`src/rtl/branch_target_pipe_pkg.sv`:
```
// Shared types and helpers for the branch-target pipeline: immediate format enum,
// field bit positions and a generic sign-extension function.
package sext_pkg;

  // Width produced by sext(); modules slice it down to their XLEN (32..64).
  localparam int SEXT_W = 64;

  typedef enum logic [1:0] {
    SEL_CB = 2'd0,
    SEL_B  = 2'd1,
    SEL_D  = 2'd2,
    SEL_I  = 2'd3
  } imm_sel_e;

  localparam int CB_MSB = 23;
  localparam int CB_LSB = 5;
  localparam int B_MSB  = 25;
  localparam int B_LSB  = 0;
  localparam int D_MSB  = 20;
  localparam int D_LSB  = 12;
  localparam int I_MSB  = 21;
  localparam int I_LSB  = 10;

  // value holds the field right-aligned; msb is the index of its sign bit.
  // The field is pushed to the top of the word, then shifted back arithmetically.
  function automatic logic [SEXT_W-1:0] sext(input logic [31:0] value, input int msb);
    logic signed [SEXT_W-1:0] aligned;
    aligned = {value, 32'd0} << (31 - msb);
    return aligned >>> (SEXT_W - 1 - msb);
  endfunction

endpackage

```
`src/rtl/branch_target_pipe_if.sv`:
```
// Handshake bundle for branch_target_pipe: upstream valid/ready request and
// downstream valid/ready result.
interface branch_target_pipe_if #(
    parameter int XLEN = 64
);
  import sext_pkg::*;

  logic            in_valid;
  logic            in_ready;
  logic [31:0]     instr;
  logic [XLEN-1:0] pc;
  imm_sel_e        imm_sel;

  logic            out_valid;
  logic            out_ready;
  imm_sel_e        out_sel;
  logic [XLEN-1:0] imm_ext;
  logic [XLEN-1:0] target;
  logic            out_ovf;

  modport master (
      output in_valid, instr, pc, imm_sel, out_ready,
      input  in_ready, out_valid, out_sel, imm_ext, target, out_ovf
  );

  modport slave (
      input  in_valid, instr, pc, imm_sel, out_ready,
      output in_ready, out_valid, out_sel, imm_ext, target, out_ovf
  );

endinterface

```
`src/rtl/branch_target_pipe_extract.sv`:
```
// Combinational immediate extractor: picks the field for the selected format and
// sign- or zero-extends it to XLEN.
module imm_field_extract
  import sext_pkg::*;
#(
    parameter int XLEN = 64
) (
    input  logic [31:0]     instr,
    input  imm_sel_e        imm_sel,
    output logic [XLEN-1:0] imm_ext
);

  logic [SEXT_W-1:0] wide_next;

  always_comb begin
    wide_next = '0;
    case (imm_sel)
      SEL_CB: wide_next = sext(32'(instr[CB_MSB:CB_LSB]), CB_MSB - CB_LSB);
      SEL_B:  wide_next = sext(32'(instr[B_MSB:B_LSB]), B_MSB - B_LSB);
      SEL_D:  wide_next = sext(32'(instr[D_MSB:D_LSB]), D_MSB - D_LSB);
      SEL_I:  wide_next = SEXT_W'(instr[I_MSB:I_LSB]);
      default: wide_next = '0;
    endcase
  end

  assign imm_ext = wide_next[XLEN-1:0];

endmodule

```
`src/rtl/branch_target_pipe.sv`:
```
// Two-stage immediate extractor and branch-target generator with valid/ready and flush.
// Define SEXT_OVF_CHK_EN to produce the unsigned address-wrap flag on out_ovf.
module branch_target_pipe
  import sext_pkg::*;
#(
    parameter int XLEN     = 64,
    parameter int BR_SHIFT = 2
) (
    input logic clk,
    input logic reset,
    input logic flush,
    branch_target_pipe_if.slave bus
);

  logic            s1_valid_reg;
  logic [XLEN-1:0] s1_imm_reg;
  logic [XLEN-1:0] s1_pc_reg;
  imm_sel_e        s1_sel_reg;

  logic            s2_valid_reg;
  logic [XLEN-1:0] s2_imm_reg;
  logic [XLEN-1:0] s2_target_reg;
  imm_sel_e        s2_sel_reg;
  logic            s2_ovf_reg;

  logic            s2_advance;
  logic            s1_advance;
  logic            accept;
  logic [XLEN-1:0] imm_s0;
  logic            is_branch;
  logic [XLEN-1:0] offset;
  logic [XLEN-1:0] target_next;
  logic            ovf_next;

  imm_field_extract #(
      .XLEN(XLEN)
  ) u_extract (
      .instr  (bus.instr),
      .imm_sel(bus.imm_sel),
      .imm_ext(imm_s0)
  );

  // in_ready depends on out_ready only through s2_advance; nothing from in_valid.
  assign s2_advance   = !s2_valid_reg || bus.out_ready;
  assign s1_advance   = s1_valid_reg && s2_advance;
  assign bus.in_ready = !flush && (!s1_valid_reg || s1_advance);
  assign accept       = bus.in_valid && bus.in_ready;

  assign is_branch = (s1_sel_reg == SEL_CB) || (s1_sel_reg == SEL_B);
  assign offset    = s1_imm_reg << BR_SHIFT;

`ifdef SEXT_OVF_CHK_EN
  logic [XLEN:0] sum;

  assign sum         = {1'b0, s1_pc_reg} + {1'b0, offset};
  assign target_next = is_branch ? sum[XLEN-1:0] : s1_imm_reg;
  // Negative offset wraps below zero when there is no carry; positive wraps above on carry.
  assign ovf_next    = is_branch && (offset[XLEN-1] ? !sum[XLEN] : sum[XLEN]);
`else
  assign target_next = is_branch ? (s1_pc_reg + offset) : s1_imm_reg;
  assign ovf_next    = 1'b0;
`endif

  // Stage 1 payload is only meaningful under s1_valid_reg, so it carries no reset.
  always_ff @(posedge clk) begin
    if (accept) begin
      s1_imm_reg <= imm_s0;
      s1_pc_reg  <= bus.pc;
      s1_sel_reg <= bus.imm_sel;
    end
  end

  always_ff @(posedge clk) begin
    if (reset) begin
      s1_valid_reg  <= 1'b0;
      s2_valid_reg  <= 1'b0;
      s2_imm_reg    <= '0;
      s2_target_reg <= '0;
      s2_sel_reg    <= SEL_CB;
      s2_ovf_reg    <= 1'b0;
    end else if (flush) begin
      s1_valid_reg <= 1'b0;
      s2_valid_reg <= 1'b0;
    end else begin
      if (s2_advance) begin
        s2_valid_reg <= s1_valid_reg;
        // Payload only moves with a real entry so outputs stay zero until the first result.
        if (s1_valid_reg) begin
          s2_imm_reg    <= s1_imm_reg;
          s2_target_reg <= target_next;
          s2_sel_reg    <= s1_sel_reg;
          s2_ovf_reg    <= ovf_next;
        end
      end
      if (accept) begin
        s1_valid_reg <= 1'b1;
      end else if (s1_advance) begin
        s1_valid_reg <= 1'b0;
      end
    end
  end

  assign bus.out_valid = s2_valid_reg;
  assign bus.out_sel   = s2_sel_reg;
  assign bus.imm_ext   = s2_imm_reg;
  assign bus.target    = s2_target_reg;
  assign bus.out_ovf   = s2_ovf_reg;

endmodule

```
`src/flat_wrapper.sv`:
```
// flat-port wrapper written by rule: the top's interface ports become plain ports
module branch_target_pipe_flat import sext_pkg::*;
#(
    parameter int XLEN     = 64,
    parameter int BR_SHIFT = 2
)
  (clk, reset, flush, bus_in_valid, bus_instr, bus_pc, bus_imm_sel, bus_out_ready, bus_in_ready, bus_out_valid, bus_out_sel, bus_imm_ext, bus_target, bus_out_ovf);
  branch_target_pipe_if #(.XLEN(XLEN)) bus_i ();
  input logic clk;
  input logic reset;
  input logic flush;
  input wire logic [$bits(bus_i.in_valid)-1:0] bus_in_valid;
  input wire logic [$bits(bus_i.instr)-1:0] bus_instr;
  input wire logic [$bits(bus_i.pc)-1:0] bus_pc;
  input wire logic [$bits(bus_i.imm_sel)-1:0] bus_imm_sel;
  input wire logic [$bits(bus_i.out_ready)-1:0] bus_out_ready;
  output wire logic [$bits(bus_i.in_ready)-1:0] bus_in_ready;
  output wire logic [$bits(bus_i.out_valid)-1:0] bus_out_valid;
  output wire logic [$bits(bus_i.out_sel)-1:0] bus_out_sel;
  output wire logic [$bits(bus_i.imm_ext)-1:0] bus_imm_ext;
  output wire logic [$bits(bus_i.target)-1:0] bus_target;
  output wire logic [$bits(bus_i.out_ovf)-1:0] bus_out_ovf;
  assign bus_i.in_valid = bus_in_valid;
  assign bus_i.instr = bus_instr;
  assign bus_i.pc = bus_pc;
  assign bus_i.imm_sel = bus_imm_sel;
  assign bus_i.out_ready = bus_out_ready;
  assign bus_in_ready = bus_i.in_ready;
  assign bus_out_valid = bus_i.out_valid;
  assign bus_out_sel = bus_i.out_sel;
  assign bus_imm_ext = bus_i.imm_ext;
  assign bus_target = bus_i.target;
  assign bus_out_ovf = bus_i.out_ovf;
  branch_target_pipe #(.XLEN(XLEN), .BR_SHIFT(BR_SHIFT)) u_core (.clk(clk), .reset(reset), .flush(flush), .bus(bus_i));
endmodule
```
`config.mk`:
```
export PLATFORM = asap7
export DESIGN_NAME = branch_target_pipe_flat
export DESIGN_NICKNAME = d
export VERILOG_FILES = /design/src/rtl/branch_target_pipe_pkg.sv /design/src/rtl/branch_target_pipe_if.sv /design/src/rtl/branch_target_pipe_extract.sv /design/src/rtl/branch_target_pipe.sv /design/src/flat_wrapper.sv
export SDC_FILE = /design/constraint.sdc
export NUM_CORES = 1
export LEC_CHECK = 0
export BUFFER_PORTS_ARGS = -buffer_cell BUFx2_ASAP7_75t_R
export CAP_MARGIN = 20
export CORE_MARGIN = 1
export CORE_UTILIZATION = 59
export CORNER = BC
export DETAILED_ROUTE_END_ITERATION = 6
export PLACE_DENSITY = 0.93
export REMOVE_ABC_BUFFERS = 1
export SLEW_MARGIN = 20
export SYNTH_ARGS = -nofsm -noshare
export SYNTH_HDL_FRONTEND = slang
export SYNTH_SLANG_ARGS = --single-unit
```
`constraint.sdc`:
```
# times in ps, capacitances in fF
create_clock -name clk -period 330 [get_ports clk]
set_input_delay 66 -clock clk [delete_from_list [all_inputs] [get_ports clk]]
set_output_delay 66 -clock clk [all_outputs]
set_load 5 [all_outputs]
```
======== Yosys cells after proc, flatten, opt, wreduce, memory -nomap -nowiden ========
Index checks and enable logic that the tools add are counted.
Widths: inputs -> output; s select.
storage, ports and cells
  logic and storage cells ................. 32
  input port bits ......................... 103
  register bits ........................... 262
operators by class
  mux-type cells .......................... 4
  equality and inequality tests ........... 4
  bitwise logic cells ..................... 1
  reduce and logical (&&, ||, !) cells .... 14
  add/subtract/negate cells ............... 1
operators by type and width
  cell                number
  $pmux 64 s4         1
  $add 64x64->64      1
  $mux 64             1
  $eq 2x1->1 const B  2
  $eq 2x2->1 const B  2
  $logic_not 2->1     2
  $logic_and 1x1->1   3
  $logic_not 1->1     3
  $logic_or 1x1->1    3
  $reduce_and 3->1    1
  $mux 1              2
  $reduce_bool 2->1   1
  $reduce_or 2->1     1
  $not 1->1           1

======== Longest topological paths before layout ========
Gate-level depths: netlist of run 1.
  depth after elaboration ................. 7
  depth in mapped cells ................... 11

======== Hierarchy ========
From an unflattened synthesis of run 1, not the netlist that was laid out.
second synthesis, totals
  cell total of the unflattened synthesis .. 2,038
  area, all modules ....................... 248.676 µm²
by module, submodules not included
  module              cells an instance  times used  area each (µm²)
  branch_target_pipe  1,909              1           236.356
  imm_field_extract   129                1           12.320

======== Worst setup path after synthesis of run 1 ========
OpenSTA, ideal clock, no wires.
  path kind ............................... reg-to-reg
  start ................................... register, netlist name u_core.s1_imm_reg[62]
  end ..................................... register u_core.s2_target_reg[41], in the netlist u_core.bus.target[41]
  cell stages (with the launch flop) ...... 12
  clock period less this slack ............ 285.6 ps
  path buffers ............................ 2
  setup time .............................. 10.1 ps
  arrival time ............................ 275.5 ps
  setup slack ............................. 44.4 ps
  cells stage by stage .................... DFFHQNx1 > BUFx2 > INVx2 > BUFx2 > OR5x1 > AO22x1 > OR4x1 > OA211x2 > NAND2x1 > XNOR2x2 > AO21x1 > OA211x2
RTL lines
  element                 RTL line                  RTL
  end signal: assignment  branch_target_pipe.sv:90  s2_target_reg <= target_next;
  end: declaration        branch_target_pipe.sv:22  logic [XLEN-1:0] s2_target_reg;

======== Worst setup path after layout of run 1 ========
  start ................................... register u_core.s1_imm_reg[62]
  end ..................................... register u_core.s2_target_reg[62], in the netlist u_core.bus.target[62]
between the ends
  longest elaborated chain between the ends .. 1
ends and longest elaborated chain
  element                   RTL line                  RTL
  start: declaration        branch_target_pipe.sv:16  logic [XLEN-1:0] s1_imm_reg;
  start signal: assignment  branch_target_pipe.sv:67  s1_imm_reg <= imm_s0;
  $mux 64                   branch_target_pipe.sv:60  assign target_next = is_branch ? (s1_pc_reg + offset) : s1_imm_reg;
Every way passes these cells.
A chain may end at the register's enable or synchronous reset.

==> results.md, run 1 <==
- Static leakage: between 100 and 150 nW
- DRC Markers: 0
- Max-cap viol count: 0
- Clk sinks: 186
- Final Max Slew Viols: 0
- Setup WS pre-CTS: 25.0 ps
- Row count: 67
- Failing checks: setup timing
- Die area: between 400 and 500 um2
- Reg clk slew, reported paths: just under 20 ps
- PwrDens: approximately 15,000 nW/um2
- CP Cell Sequence: BUFx24 > OR4x1 > AO22x1 > OR3x1 > OR2x2 > OA221x2 > XNOR2x2 > AND4x1 > NOR3x1
- Share of cells above drive strength 1: 43.9%
- Synth warnings: 1
- Syn avg cell area: ~0.12 um2
- GPL Wtd Cong: about 0.63
- Clock root buffer: BUFx4
- Drt wl/cell: ~2.4 um
- Hold-fix buffers, CTS: 0
- Chip Height: ~20 um
- Final WS setup: -18.3 ps
- IO Port Bufs: approximately 230
- Tcrit/Tclk final: 106%
- Top cell type's share of synthesized area: a little over a quarter
- Placed Cells: between 1,500 and 2,000
- Seq/Total Area, Yosys: between 20% and 30%
- Post-synth top area cell: DFFHQNx1
- Top cells by area, synth: DFFHQNx1, AO21x1, OA211x2, BUFx2, OA21x2
- Multi-input gate area: around 130 um2
- Comb power frac: ~43%
- First DRT Iteration DRCs: around 460
- Vias: 16,222
- Core ar.: ~330 um2
- Post-CTS setup buffer count: 0
- Area growth, synth to finish: 9.64%
- Largest net degree at the start of global routing: approximately 110
- M2 wire length: around 1500 um
- WS Path Type: reg -> reg
- Io pins: about 240
- # diodes: 0
- CP peak stage delay: around 57 ps
- Post-DP Area: 212 um2
- Worst EP required: between 300 and 400 ps
- Nets: about 1,900
- Final Non-Filler Cells: around 2,000
- Post-synth cell types: between 40 and 50
- Worst Hold Class: in -> reg
- Total CTS buffers: 17
- Switching Fraction: between 30 and 40%
- Clock Tree Buf Depth: 2
- Crit-path leading delay family: simple AND/OR/NAND/NOR gates
- Int Pwr: approximately 0.0021 W
- Final Hold Viols: 0
- Dpl hpwl: 3570 um
- Status: complete, but fails checks
- Setup total negative slack: -71.6 ps
- Post-Synthesis Cells: 1,695
- Final min period: about 350 ps
- Slowest library cell on the worst path: OR4x1
- Sequential fraction of design power: about 33%
- CP Capture Type: flop
- Worst clock skew: 6.35 ps
- Starting Density: ~60%
- Post-Syn Area: 200 um2
- Post-layout util: 66.0%
- RSZ-0062 raised after global routing: false
- M4 WL: 721 um
- H-Tree Depth: 4
- Commonest register cell after synthesis: DFFHQNx1
- Vias/cell: between 8 and 9
- Overall Global Routing Usage: ~13%
- Critical path peak fanout: between 100 and 150
- CTS tree: done
- Post-route cell area: 219 um2
- Global-route wire length before repair: approximately 7300 um
- Clock group share of total power: between 20% and 30%
- Vias in the first global route: between 10,000 and 15,000
- Clock latency on the worst-skew pair: 68 ps
- ANT nets after route: 0
- Drt pass-1 iters: 4
- Commonest non-fill, non-tap cell in the layout: BUFx2
- Worst slew pin tran: between 200 and 250 ps
- Async SR Flop Fraction: 0%
- Startpoint types: flop
- Final setup viols: 5
- Register Area: about 54 um2
- # fillers: about 1,600
- Most frequent cells in the layout: BUFx2, AO21x1, DFFHQNx1
- Worst slew margin: around 28%
- Die Span X: about 20 um
- #FFs+latches synth: 186
- Aggregate routed wire length: 4720 um
- GRT overflow: 0
- Sw Pwr: ~0.0012 W
- Post_cts resized: 0
- Maximum vdd drop: roughly 6.2 mV
- WL M3: around 2300 um
- Fmax: between 2000 and 3000 MHz
- Worst Path Arrival: ~410 ps
- Buf+Inv Stages, Crit Path: 1
## worst paths after layout
kind | from | endpoint | slack, ps | cells past startpoint
min reg2reg | u_core.bus.target[8] | u_core.bus.target[8] | 40 | 1
max | u_core.s1_imm_reg[62] | u_core.bus.target[62] | -18 | 9
max reg2reg | u_core.s1_imm_reg[62] | u_core.bus.target[62] | -18 | 9
min | bus_pc[15] | u_core.s1_pc_reg[15] | 10 | 2
## routing by layer
layer / GRT usage (%) / vias up / part of all wire (%)
M1: - / 6105 / -
M2: 29.7 / 8529 / 32
M3: 28.6 / 1421 / 50
M4: 4.51 / 165 / 15
M5: 2.37 / 2 / 2.6
M6: 0 / 0 / 0.021
M7: 0 / - / 0
## final cells by class
cell class	instances	area share, %
Timing Repair Buffer	276	9.85
Inverter	162	3.25
Clock inverter	13	1.48
Tap cell	134	1.78
Multi-Input combinational cell	1164	57.1
Sequential cell	186	24.8
Tie cell	1	0.0200
Clock buffer	19	1.77
## cells by family (layout without fill, tap and decap cells)
logic type	Yosys count	after routing	synth area share [%]
buffers and inverters	344	470	10.2
AND/OR/NAND/NOR	508	508	23.7
other	1	1	0.0219
flip-flops	186	186	27.1
XOR/XNOR	100	100	8.05
adder cells (fa/ha/maj)	11	11	0.759
AO/OA/AOI/OAI	545	545	30.1
## cell usage after synthesis (all sizes together), types with 12 or more instances
| cell | instances |
|---|---|
| AO21 | 187 |
| DFFHQN | 186 |
| BUF | 182 |
| INV | 162 |
| OA21 | 123 |
| OA211 | 116 |
| NAND2 | 109 |
| NOR2 | 73 |
| OR3 | 65 |
| OR2 | 56 |
| AND2 | 53 |
| XNOR2 | 52 |
| XOR2 | 48 |
| AND3 | 44 |
| AND4 | 32 |
| OR5 | 32 |
| OR4 | 20 |
| OAI21 | 19 |
| AOI21 | 18 |
| AO22 | 17 |
| AND5 | 15 |
| AO221 | 14 |
| OA22 | 13 |
| AOI211 | 12 |
## power by group through the flow
stage	registers [W]	logic [W]	clock network, W
after floorplan	0.00115	0.00117	0
after detailed placement	0.00113	0.00138	0
final	0.00110	0.00140	0.000795
after CTS	0.00110	0.00138	0.000798
after global routing	0.00111	0.00144	0.000822
after global placement	0.00112	0.00136	0
## per-stage QoR
stage	hold WS, ps	power [W]
3_5_place_dp	40.5	0.00250
5_1_grt	4.88	0.00337
6_report	9.76	0.00330
4_1_cts	4.37	0.00328
2_1_floorplan	38.8	0.00232
3_3_place_gp	40.4	0.00248
No activity file was read; power rests on OpenSTA's default activity.
==> inputs of run 2 (changes only) <==
ABC_AREA = 1   (was not set)
CORE_UTILIZATION = 60   (was 59)
PLACE_DENSITY = 0.94   (was 0.93)
==> results.md, run 2 <==
- Top-count cell post-synth: INVx1
- #FFs+latches synth: between 150 and 200
- Aggregate routed wire length: roughly 5400 um
- CP Capture Type: flop
- Worst Hold Class: in -> reg
- Nets: roughly 2,300
- IO Port Bufs: around 230
- Maximum vdd drop: between 5 and 6 mV
- Synth warnings: 1
- Worst Path Arrival: roughly 350 ps
- Reg clk slew, reported paths: around 17 ps
- Worst EP required: between 300 and 400 ps
- Syn avg cell area: ~0.11 um2
- M2 Use GR: about a third
- Worst r2r dst: u_core.bus.target[61]
- Critical path peak fanout: 15
- Io pins: between 200 and 250
- Total CTS buffers: 17
- Setup total negative slack: 0 ps
- Overall Global Routing Usage: between 10% and 20%
- GRT overflow: 0
- Largest net degree at the start of global routing: 64
- Post-CTS setup buffer count: 0
- Final Hold Viols: 0
- Clk sinks: 186
- Worst clock skew: 4.55 ps
- WS Path Type: reg -> reg
- Chip Height: roughly 22 um
- Drt pass-1 iters: 4
- Post-layout util: ~66%
- GR peak layer: M2
- Post-DP Area: ~240 um2
- Status: completed
- ANT nets after route: 0
- Clock Tree Buf Depth: 2
- RSZ-0062 raised after global routing: false
- Drt wl/cell: around 2.3 um
- Static leakage: approximately 160 nW
- DRC Markers: 0
- Clock latency on the worst-skew pair: approximately 67 ps
- Reg2reg path depth: 12
- Worst setup path start: u_core.s1_imm_reg[62]
- Seq/Total Area, Yosys: between 20% and 30%
- Final Max Slew Viols: 0
- Most frequent cells in the layout: INVx1, AOI21x1, BUFx2
- Hold-fix buffers, CTS: 0
- Commonest register cell after synthesis: DFFHQNx1
- Commonest non-fill, non-tap cell in the layout: INVx1
- Post_cts resized: 0
- Synth top cells by count: INVx1, AOI21x1, DFFHQNx1, AO21x1, NOR2x1
- PwrDens: between 10,000 and 15,000 nW/um2
- # fillers: between 1,500 and 2,000
- Die area: ~460 um2
- Global-route wire length before repair: roughly 8400 um
- Area growth, synth to finish: 8.78%
- Core ar.: around 380 um2
- Worst slew pin tran: approximately 170 ps
- M3 GRT Util: 28.2%
- # diodes: 0
- Row count: 72
- H-Tree Depth: 4
- Post-synth cell types: 35
- Critical Path End: u_core.bus.target[61]
- Worst slew margin: approximately 48%
- Tcrit/Tclk final: around 91%
- Top cells by area, synth: DFFHQNx1, AOI21x1, OAI21x1, AO21x1, NOR2x1
- M4 Use GR: under 10%
- Share of cells above drive strength 1: 30.2%
- Fmax: 3350 MHz
- Dpl hpwl: about 4500 um
- First DRT Iteration DRCs: around 380
- GPL Wtd Cong: approximately 0.64
- Post-Syn Area: 229 um2
- Post-route cell area: 249 um2
- Register Area: approximately 54 um2
- Multi-input gate area: between 100 and 150 um2
- Startpoint types: flop
- Top cell type's share of synthesized area: 23.7%
- Reg2Reg Setup Slack: about 31 ps
- Vias in the first global route: 16,224
- Post-Synthesis Cells: 2,007
- CTS tree: done
- Final min period: about 300 ps
- Vias/cell: roughly 7.6
- Max-cap viol count: 0
- Hold WS: approximately 9.9 ps
- Starting Density: about three fifths
- Async SR Flop Fraction: 0%
- Clock root buffer: BUFx4
- Die Span X: 21.5 um
- Vias: 17,528
- RR Startpoint: u_core.s1_imm_reg[62]
- Final setup viols: 0
- Post-synth top area cell: DFFHQNx1
## run 2: cell types whose count changed after synthesis, sizes merged, moves of 51 or more
cell,previous run,this run
AOI21,18,242
OR2,56,5
INV,162,337
NAND2,109,176
BUF,182,126
OAI21,19,162
OR3,65,0
OA211,116,10
NOR2,73,216
## run 2: per-stage QoR
stage                     cells  power [W]  setup slack [ps]
final                      2313    0.00343              31.1
after global routing       2313    0.00352              19.4
after CTS                  2313    0.00342              35.9
after detailed placement   2281    0.00267              40.9
after global placement     2281    0.00264              44.8
after floorplan            1881    0.00247              -324
## run 2: per-layer routing
metal | vias to the layer above | wire length (um)
M1 | 6724 | -
M2 | 9184 | 1880
M3 | 1406 | 2570
M4 | 210 | 765
M5 | 4 | 198
M6 | 0 | 0
M7 | - | 0
## run 2: how the worst min path moves through the flow
stage / start / cells past startpoint / to
final: bus_pc[27] / 2 / u_core.s1_pc_reg[27]
after global routing: bus_pc[27] / 2 / u_core.s1_pc_reg[27]
after CTS: bus_pc[27] / 2 / u_core.s1_pc_reg[27]
after detailed placement: u_core.bus.out_sel[0] / 1 / u_core.bus.out_sel[0]
after global placement: u_core.bus.out_sel[0] / 1 / u_core.bus.out_sel[0]
after floorplan: u_core.bus.out_sel[0] / 1 / u_core.bus.out_sel[0]
## run 2: critical path: stages (launching register included)
cell	delay [ps]
DFFHQNx2	71
BUFx6f	33
XNOR2x2	33
NOR2x2	19
NAND2x2	19
NOR2x2	17
NAND2x1	17
INVx1	11
OAI21x1	12
AOI21x1	12
NOR3x1	11
OAI21x1	11
AOI21x1	12
## run 2: cell families (layout without fill, tap and decap cells)
logic type	after synthesis	in the layout	share of synthesized area [%]
AOI/OAI and AO/OA	724	724	34.5
and+or+nand+nor	522	522	23.1
buffers and inverters	463	625	11.0
DFF	186	186	23.7
xor gates and xnor gates	104	104	7.30
adders and majority gates	7	7	0.433
other	1	1	0.0191
## run 2: final cells by class
class | instances | area share, %
multi-input cells | 1357 | 60.0
flip-flops and latches | 186 | 21.8
repair buffers | 256 | 7.90
inverters | 337 | 6.00
well taps | 144 | 1.69
clock buffers | 19 | 1.56
clock inverters | 13 | 1.01
tie cells | 1 | 0.0176
## run 2: report_power, final
| group | switching (W) | leakage, nW | internal, W | total [W] |
|---|---|---|---|---|
| combinational | 0.000993 | 122 | 0.000620 | 0.00161 |
| clock | 0.000398 | 5.18 | 0.000373 | 0.000771 |
| sequential | 0.0000953 | 29.9 | 0.000955 | 0.00105 |
==> inputs of run 3 (changes only) <==
CORE_UTILIZATION = 50   (was 60)
PLACE_DENSITY = 0.82   (was 0.94)
==> results.md, run 3 (synthesis results as in run 2) <==
- Worst slew pin tran: between 150 and 200 ps
- Post-CTS setup buffer count: 0
- Static leakage: 160 nW
- CP Capture Type: flop
- Area growth, synth to finish: 10.1%
- GPL Wtd Cong: 0.627
- Io pins: between 200 and 250
- Drt wl/cell: ~2.4 um
- Starting Density: around half
- Worst slew margin: between 40% and 50%
- Maximum vdd drop: around 7.3 mV
- Setup WS pre-CTS: 37.4 ps
- Clock root buffer: BUFx8
- PwrDens: between 10,000 and 15,000 nW/um2
- Worst EP required: between 300 and 400 ps
- Reg clk slew, reported paths: 16 ps
- # diodes: 0
- Worst Path Arrival: approximately 350 ps
- Global-route wire length before repair: between 8000 and 9000 um
- First DRT Iteration DRCs: slightly below 300
- Max-cap viol count: 0
- Chip Height: roughly 23 um
- Clock latency on the worst-skew pair: about 66 ps
- Final WS setup: 22.1 ps
- CP Cell Sequence: INVx1 > FAx1 > INVx1 > NAND2x1 > AOI21x1 > NAND2x1 > AOI21x1 > AOI21x1 > XNOR2x2 > AO21x1 > AOI21x1
- Dpl hpwl: between 4000 and 5000 um
- CTS tree: done
- Vias/cell: between 7 and 8
- Clk sinks: about 190
- Worst Hold Class: in -> reg
- IO Port Bufs: around 230
- Nets: between 2,000 and 2,500
- Crit-path leading delay family: compound AO/OA/AOI/OAI gates
- Tcrit/Tclk final: between 90 and 100%
- Row count: approximately 80
- Startpoint types: flop
- CP peak stage delay: around 47 ps
- RSZ-0062 raised after global routing: false
- Final Hold Viols: 0
- Post_cts resized: 0
- H-Tree Depth: 4
- Fmax: about 3200 MHz
- # fillers: 2,272
- Aggregate routed wire length: between 5000 and 6000 um
- Vias: between 15,000 and 20,000
- GRT overflow: 0
- ANT nets after route: 0
- DRC Markers: 0
- Overall Global Routing Usage: ~12%
- Most frequent cells in the layout: INVx1, AOI21x1, BUFx2
- Core ar.: between 400 and 500 um2
- Vias in the first global route: 16,191
- Final min period: between 300 and 400 ps
- Clock Tree Buf Depth: 2
- Most Frequent Cell on Critical Path: AOI21x1
- Worst clock skew: approximately 9.9 ps
- Die area: 547 um2
- Critical path peak fanout: 4
- Hold-fix buffers, CTS: 0
- WS Path Type: reg -> reg
- Status: completed
- Buf+Inv Stages, Crit Path: 2
- Final Max Slew Viols: 0
- Final setup viols: 0
- Largest net degree at the start of global routing: 64
- Hold WS: 11.5 ps
- Total CTS buffers: 17
- Drt pass-1 iters: 4
- Share of cells above drive strength 1: between 30% and 40%
- Commonest non-fill, non-tap cell in the layout: INVx1
- Slowest library cell on the worst path: DFFHQNx1
- Die Span X: between 20 and 25 um
[run 3: final timing paths]
kind	start	end	slack, ps	cells past startpoint
max	u_core.s1_pc_reg[3]	u_core.bus.target[22]	22	11
min	bus_pc[2]	u_core.s1_pc_reg[2]	12	2
max reg2reg	u_core.s1_pc_reg[3]	u_core.bus.target[22]	22	11
min reg2reg	u_core.bus.out_sel[0]	u_core.bus.out_sel[0]	37	1
[run 3: area by class of cell]
cell class	count	area, um2	share of cell area (%)
Clock inverter	8	1.91	0.758
Tap cell	156	4.55	1.81
Inverter	337	14.9	5.93
Sequential cell	186	54.3	21.5
Timing Repair Buffer	252	19.2	7.64
Multi-Input combinational cell	1357	149	59.3
Tie cell	1	0.0437	0.0174
Clock buffer	24	7.68	3.05
[run 3: layer usage]
metal | vias to the layer above | GRT usage [%] | wire (um)
M1 | 6715 | - | -
M2 | 9308 | 28.5 | 2070
M3 | 1148 | 23.7 | 2590
M4 | 181 | 3.62 | 670
M5 | 6 | 3.14 | 180
M6 | 0 | 0.112 | 6
M7 | - | 0 | 0
[run 3: through the flow]
stage	power (W)	utilization, %	cell area (um2)	TNS, ps	cells
final	0.00378	56.1	252	0	2321
after global routing	0.00387	56.1	252	0	2321
after CTS	0.00377	56.1	252	0	2321
after detailed placement	0.00267	53.9	242	0	2289
after global placement	0.00265	53.9	242	0	2289
after floorplan	0.00247	-	218	-39295	1881
[run 3: worst register-to-register path: cells and delay by family (launching register included)]
kind | cells | stage delay (ps)
flops | 1 | 47
compound gates | 5 | 91
buf+inv | 2 | 47
simple gates | 2 | 44
fa+ha+maj | 1 | 27
xor+xnor | 1 | 31
[run 3: where the power goes]
part	switching [W]	internal, W	total [W]
sequential	0.0000924	0.000957	0.00105
clock	0.000416	0.000704	0.00112
combinational	0.000990	0.000617	0.00161
